$ cat src/rtl/sram_mem_stage.sv
// rtl/sram_mem_stage.sv - memory stage splitting 32-bit loads/stores into two 16-bit SRAM phases
module sram_mem_stage #(
    parameter int unsigned BASE_ADDR   = 1024,
    parameter int unsigned WAIT_CYCLES = 2,
    parameter int unsigned SRAM_AW     = 18
) (
    input  logic               clk,
    input  logic               rst,
    input  logic               wr_en,
    input  logic               rd_en,
    input  logic [31:0]        address,
    input  logic [31:0]        write_data,
    output logic [31:0]        read_data,
    output logic               ready,
    output logic [SRAM_AW-1:0] sram_addr,
    output logic [15:0]        sram_dq_out,
    input  logic [15:0]        sram_dq_in,
    output logic               sram_dq_oe,
    output logic               sram_we_n
);

    localparam int unsigned      CNT_W    = (WAIT_CYCLES > 1) ? $clog2(WAIT_CYCLES) : 1;
    localparam logic [CNT_W-1:0] CNT_LAST = CNT_W'(WAIT_CYCLES - 1);

    typedef enum logic [1:0] {
        S_IDLE,
        S_LOW,
        S_HIGH,
        S_DONE
    } state_e;

    state_e             state_q, state_d;
    logic [CNT_W-1:0]   cnt_q, cnt_d;
    logic               op_wr_q, op_wr_d;
    logic [SRAM_AW-1:0] base_q, base_d;
    logic [31:0]        wdata_q, wdata_d;
    logic [31:0]        rdata_q, rdata_d;

    // Word-aligned halfword index inside the SRAM window; high bits wrap away.
    logic [31:0]        offset;
    logic [SRAM_AW-1:0] req_base;
    logic [SRAM_AW-1:0] base_hi;
    logic               unused_offset_bits;

    assign offset             = address - 32'(BASE_ADDR);
    assign req_base           = {offset[SRAM_AW:2], 1'b0};
    assign base_hi            = base_q + 1'b1;
    assign unused_offset_bits = ^{offset[31:SRAM_AW+1], offset[1:0]};

    assign read_data = rdata_q;

    always_comb begin
        state_d     = state_q;
        cnt_d       = cnt_q;
        op_wr_d     = op_wr_q;
        base_d      = base_q;
        wdata_d     = wdata_q;
        rdata_d     = rdata_q;
        ready       = 1'b0;
        sram_addr   = '0;
        sram_dq_out = 16'h0000;
        sram_dq_oe  = 1'b0;
        sram_we_n   = 1'b1;

        case (state_q)
            S_IDLE: begin
                ready = ~wr_en & ~rd_en;
                if (wr_en | rd_en) begin
                    op_wr_d = wr_en;
                    base_d  = req_base;
                    wdata_d = write_data;
                    cnt_d   = '0;
                    state_d = S_LOW;
                end
            end

            S_LOW: begin
                sram_addr = base_q;
                if (op_wr_q) begin
                    sram_dq_oe  = 1'b1;
                    sram_dq_out = wdata_q[15:0];
                    sram_we_n   = 1'b0;
                end
                if (cnt_q == CNT_LAST) begin
                    if (!op_wr_q) begin
                        rdata_d[15:0] = sram_dq_in;
                    end
                    cnt_d   = '0;
                    state_d = S_HIGH;
                end else begin
                    cnt_d = cnt_q + 1'b1;
                end
            end

            S_HIGH: begin
                sram_addr = base_hi;
                if (op_wr_q) begin
                    sram_dq_oe  = 1'b1;
                    sram_dq_out = wdata_q[31:16];
                    sram_we_n   = 1'b0;
                end
                if (cnt_q == CNT_LAST) begin
                    if (!op_wr_q) begin
                        rdata_d[31:16] = sram_dq_in;
                    end
                    cnt_d   = '0;
                    state_d = S_DONE;
                end else begin
                    cnt_d = cnt_q + 1'b1;
                end
            end

            // Unconditional return so the finishing request cannot retrigger.
            S_DONE: begin
                ready   = 1'b1;
                state_d = S_IDLE;
            end

            default: begin
                state_d = S_IDLE;
            end
        endcase
    end

    always_ff @(posedge clk) begin
        if (rst) begin
            state_q <= S_IDLE;
            cnt_q   <= '0;
            op_wr_q <= 1'b0;
            base_q  <= '0;
            wdata_q <= 32'h0;
            rdata_q <= 32'h0;
        end else begin
            state_q <= state_d;
            cnt_q   <= cnt_d;
            op_wr_q <= op_wr_d;
            base_q  <= base_d;
            wdata_q <= wdata_d;
            rdata_q <= rdata_d;
        end
    end

endmodule

$ cat config.mk
export PLATFORM = asap7
export DESIGN_NAME = sram_mem_stage
export DESIGN_NICKNAME = d
export VERILOG_FILES = /design/src/rtl/sram_mem_stage.sv
export SDC_FILE = /design/constraint.sdc
export NUM_CORES = 1
export LEC_CHECK = 0
export BUFFER_PORTS_ARGS = -buffer_cell BUFx4_ASAP7_75t_R
export CAP_MARGIN = 10
export CORE_MARGIN = 1
export CORE_UTILIZATION = 40
export CORNER = BC
export DETAILED_ROUTE_END_ITERATION = 8
export HOLD_SLACK_MARGIN = 15.0
export PLACE_DENSITY = 0.72
export RECOVER_POWER = 100
export SLEW_MARGIN = 0
export SYNTH_ARGS = -nofsm -noshare
export SYNTH_HDL_FRONTEND = slang
export SYNTH_SLANG_ARGS = --single-unit
export TNS_END_PERCENT = 30
$ cat constraint.sdc
# times in ps, capacitances in fF
create_clock -name clk -period 170 [get_ports clk]
set_input_delay 25.5 -clock clk [delete_from_list [all_inputs] [get_ports clk]]
set_output_delay 25.5 -clock clk [all_outputs]
set_load 2 [all_outputs]
==> metrics.json <==
{
  "yosys.area.top_type": "DFFHQNx1_ASAP7_75t_R",
  "gr-usage-m2_pct": 20.3,
  "violations": "setup timing",
  "nNetsFinal": 807,
  "yosysTopAreaCellShare_pct": 41.4,
  "grt_pass1_vias": 5264,
  "drv.max_cap_violation_count": 0,
  "avgSynthCellArea_sq_um": 0.126,
  "worst_r2r_endpoint": "base_q[17]$_SDFFE_PP0P_",
  "final.min_clock_period_ps": 221,
  "largest_net_degree_at_the_start_of_global_routing": 42,
  "power_density_nw_per_um2": 25000,
  "yosys_register_bits": 85,
  "timing.setup.tns_ps": -1967,
  "chip_height_um": 14.2,
  "reg2regPathDepth": 5,
  "timing_hold_violations_final": 0,
  "avgRoutedWirePerCell_um": 1.88,
  "globalRoute.totalOverflow": 0,
  "tightestPinTransition_ps": 50.8,
  "run_status": "finished, violations left",
  "die_width_um": 14.2,
  "gate_count_after_technology_mapping": 477,
  "timing.final.ws_setup_ps": -51.4,
  "timing.clock.skew_ps": 2.95,
  "fillers": 729,
  "timing.critical_path.cells": "BUFx3 -> XNOR2x2 -> BUFx6f -> NOR2x2 -> BUFx6f",
  "grt_first_pass_wirelength_um": 2450,
  "final_antenna_net_count": 0,
  "worstPathMaxFanout": 8,
  "timing.final.crit_share_pct": 130,
  "max_slew_margin_pct": 84.1,
  "synth.net_count": 561,
  "std_cell_rows": 45,
  "cp_data_arrival_time_ps": 196,
  "starting_density_of_the_core_pct": 40.4,
  "grt_use_total_pct": 9.47,
  "worstHoldStart": "address[17]",
  "critical_path.max_stage_delay_ps": 51,
  "cts.clk_slew.worst_paths_ps": 20,
  "hold_path_end": "base_q[16]$_SDFFE_PP0P_",
  "timing_worst_setup_path_type": "flip-flop to output pin",
  "cts_buffers": 9,
  "ys.warnings.count": 1,
  "endpoint_kind": "output pin",
  "drv_slew": 0,
  "stdcell_area_sq_um": 89.1,
  "tritoncts_clock_tree": "built",
  "h-tree-depth": 3,
  "reg2reg_from": "state_q[0]$_SDFFE_PP0P_",
  "timing.hold.worst.class": "primary input to flip-flop",
  "post_synth_num_cell_types": 25,
  "cts_num_sinks": 85,
  "clk-insertion-delay-late_ps": 48,
  "path_common_cell": "BUFx6f_ASAP7_75t_R",
  "p_total_mw": 2.23,
  "count_of_vias_placed_by_the_detailed_router": 5391,
  "global_route.peak_usage_layer": "M2",
  "worst_path_max_delay_cell": "DFFHQNx2_ASAP7_75t_R",
  "cts.root.buffer_cell": "BUFx4_ASAP7_75t_R",
  "core_area_sq_um": 148,
  "placed_area_sq_um": 76.3,
  "post_route_cells_drive_above_1_share_pct": 63.4,
  "post_synth_instance_area_sq_um": 59.9,
  "placement.setup.worst_slack_ps": -12.2,
  "cell_leakage_power_nw": 62.3,
  "worst_path_required_ps": 145,
  "finalWirelength_um": 1530,
  "via_per_inst": 6.60,
  "startpoint_type": "flip-flop",
  "n_antenna_cell": 0,
  "fraction_of_the_yosys_area_taken_by_sequential_cells_pct": 41.4,
  "finalSetupViolCount": 98,
  "routabilityCongestion": 0.550,
  "io_pins": 153,
  "detailedRoute.firstIterationViolations": 115,
  "areaGrowthSynthToFinish_pct": 48.8,
  "max-clock-path-buffers": 2,
  "hold-path-cell-count": 4,
  "drt-pass1-iter-count": 4,
  "dp_hpwl_um": 1020,
  "gr-usage-m4_pct": 3.81,
  "port_buffers": 137,
  "maxClockFrequency_mhz": 4520,
  "timing.reg2reg.setup_slack_ps": -13,
  "detail_route.drc_violations": 0,
  "unrepaired_setup_endpoints_after_global_routing": "true",
  "ys_top_cells_by_area": "DFFHQNx1_ASAP7_75t_R (41%), OA211x2_ASAP7_75t_R (15%), OR5x1_ASAP7_75t_R (6.4%)",
  "worst_vdd_rail_ir_drop_mv": 7.71,
  "m3_usage_pct": 19.2,
  "dieArea_sq_um": 203,
  "finish.utilization_pct": 60.1
}
report_power, final:
| part | internal, mW | switching [mW] | total, mW |
|---|---|---|---|
| Clock | 0.272 | 0.276 | 0.548 |
| Combinational | 0.432 | 0.336 | 0.768 |
| Sequential | 0.872 | 0.0415 | 0.913 |
| Total | 1.58 | 0.654 | 2.23 |
registers in the layout (all words and copies together), names as in the netlist:
name and flops:
cnt_q 1, read_data 32, base_q 17, state_q 2, op_wr_q 1, wdata_q 32
cells in the final DEF (no fill, tap or decap), types with 2 or more instances in the layout:
master,instances
BUFx4_ASAP7_75t_R,116
BUFx2_ASAP7_75t_R,101
DFFHQNx1_ASAP7_75t_R,83
INVx1_ASAP7_75t_R,81
OA211x2_ASAP7_75t_R,77
BUFx6f_ASAP7_75t_R,44
OR2x2_ASAP7_75t_R,41
AND3x1_ASAP7_75t_R,36
OR5x1_ASAP7_75t_R,33
OA21x2_ASAP7_75t_R,23
BUFx3_ASAP7_75t_R,20
NOR2x2_ASAP7_75t_R,11
NOR2x1_ASAP7_75t_R,9
BUFx4f_ASAP7_75t_R,8
NAND2x1_ASAP7_75t_R,6
AND2x2_ASAP7_75t_R,3
INVx2_ASAP7_75t_R,3
OR3x1_ASAP7_75t_R,3
OAI21x1_ASAP7_75t_R,3
AOI221x1_ASAP7_75t_R,3
AO21x1_ASAP7_75t_R,2
XNOR2x2_ASAP7_75t_R,2
AND4x1_ASAP7_75t_R,2
OA31x2_ASAP7_75t_R,2
OR4x1_ASAP7_75t_R,2
AOI211x1_ASAP7_75t_R,2
DFFHQNx2_ASAP7_75t_R,2
synth_stat cells:
master	count
INVx1_ASAP7_75t_R	84
OAI21x1_ASAP7_75t_R	3
OR5x1_ASAP7_75t_R	33
BUFx6f_ASAP7_75t_R	2
BUFx2_ASAP7_75t_R	32
AND4x1_ASAP7_75t_R	2
NOR2x1_ASAP7_75t_R	20
XNOR2x2_ASAP7_75t_R	2
AO21x1_ASAP7_75t_R	2
AOI21x1_ASAP7_75t_R	1
BUFx4f_ASAP7_75t_R	4
OR4x1_ASAP7_75t_R	2
BUFx3_ASAP7_75t_R	7
OR3x1_ASAP7_75t_R	3
OA31x2_ASAP7_75t_R	2
AND2x2_ASAP7_75t_R	4
AOI211x1_ASAP7_75t_R	2
AND3x1_ASAP7_75t_R	36
NAND2x1_ASAP7_75t_R	6
OR2x2_ASAP7_75t_R	41
OA21x2_ASAP7_75t_R	23
OA211x2_ASAP7_75t_R	77
XOR2x2_ASAP7_75t_R	1
DFFHQNx1_ASAP7_75t_R	85
AOI221x1_ASAP7_75t_R	3
repair_timing:
| item | in CTS | in global routing |
|---|---|---|
| endpoints found under the hold margin | 49 | 0 |
| hold buffers | 99 | 0 |
| gates cloned | 2 | 0 |
| resized for setup | 69 | 21 |
| setup buffers | 10 | 2 |
| pin swaps | 15 | 3 |
| endpoints found under the setup margin | 88 | 115 |
logic make-up after synthesis:
| family | Yosys count | synth area share, % |
|---|---|---|
| buffers and inverters | 129 | 12.3 |
| xor gates and xnor gates | 3 | 0.803 |
| DFF | 85 | 41.4 |
| and+or+nand+nor | 147 | 23.2 |
| AOI/OAI and AO/OA | 113 | 22.3 |
through the flow:
| stage | instances | hold WS [ps] |
|---|---|---|
| after global routing | 817 | 15.7 |
| final | 817 | 18.9 |
| after floorplan | 477 | 29.1 |
| after detailed placement | 690 | 41.6 |
| after CTS | 816 | 16.3 |
| after global placement | 690 | 41.7 |
how the worst max path moves through the flow:
| stage | end | slack (ps) | depth (start not counted) | from |
|---|---|---|---|---|
| 6_report | sram_addr[9] | -51 | 5 | state_q[1]$_SDFFE_PP0P_ |
| 3_3_place_gp | read_data[31]$_SDFFE_PP0P_ | -10 | 5 | state_q[0]$_SDFFE_PP0P_ |
| 5_1_grt | sram_addr[3] | -59 | 5 | state_q[1]$_SDFFE_PP0P_ |
| 4_1_cts | sram_addr[13] | -50 | 5 | state_q[1]$_SDFFE_PP0P_ |
| 3_5_place_dp | read_data[30]$_SDFFE_PP0P_ | -12 | 5 | state_q[0]$_SDFFE_PP0P_ |
| 2_1_floorplan | sram_dq_out[10] | 4 | 5 | op_wr_q$_SDFFE_PP0P_ |
layout make-up:
cell class / count / area [sq um] / share of cell area [%]
Multi-Input combinational cell: 263 / 28.4 / 31.9
Timing Repair Buffer: 280 / 27.5 / 30.9
Sequential cell: 85 / 24.8 / 27.8
Inverter: 84 / 3.72 / 4.17
Tap cell: 90 / 2.62 / 2.95
Clock buffer: 12 / 1.71 / 1.91
Clock inverter: 3 / 0.292 / 0.327
per-layer routing:
| layer | share of wire (%) | wire length, um |
|---|---|---|
| M5 | 3.7 | 57 |
| M7 | 0 | 0 |
| M3 | 49 | 744 |
| M2 | 36 | 559 |
| M6 | 0 | 0 |
| M4 | 11 | 170 |
worst max-delay path, delay by kind of cell (launching register included):
family / cells / cell delay, ps
simple gates: 1 / 10
buf+inv: 3 / 52
flops: 1 / 51
xor+xnor: 1 / 30
Note: power is estimated with default switching activity, not from simulation.
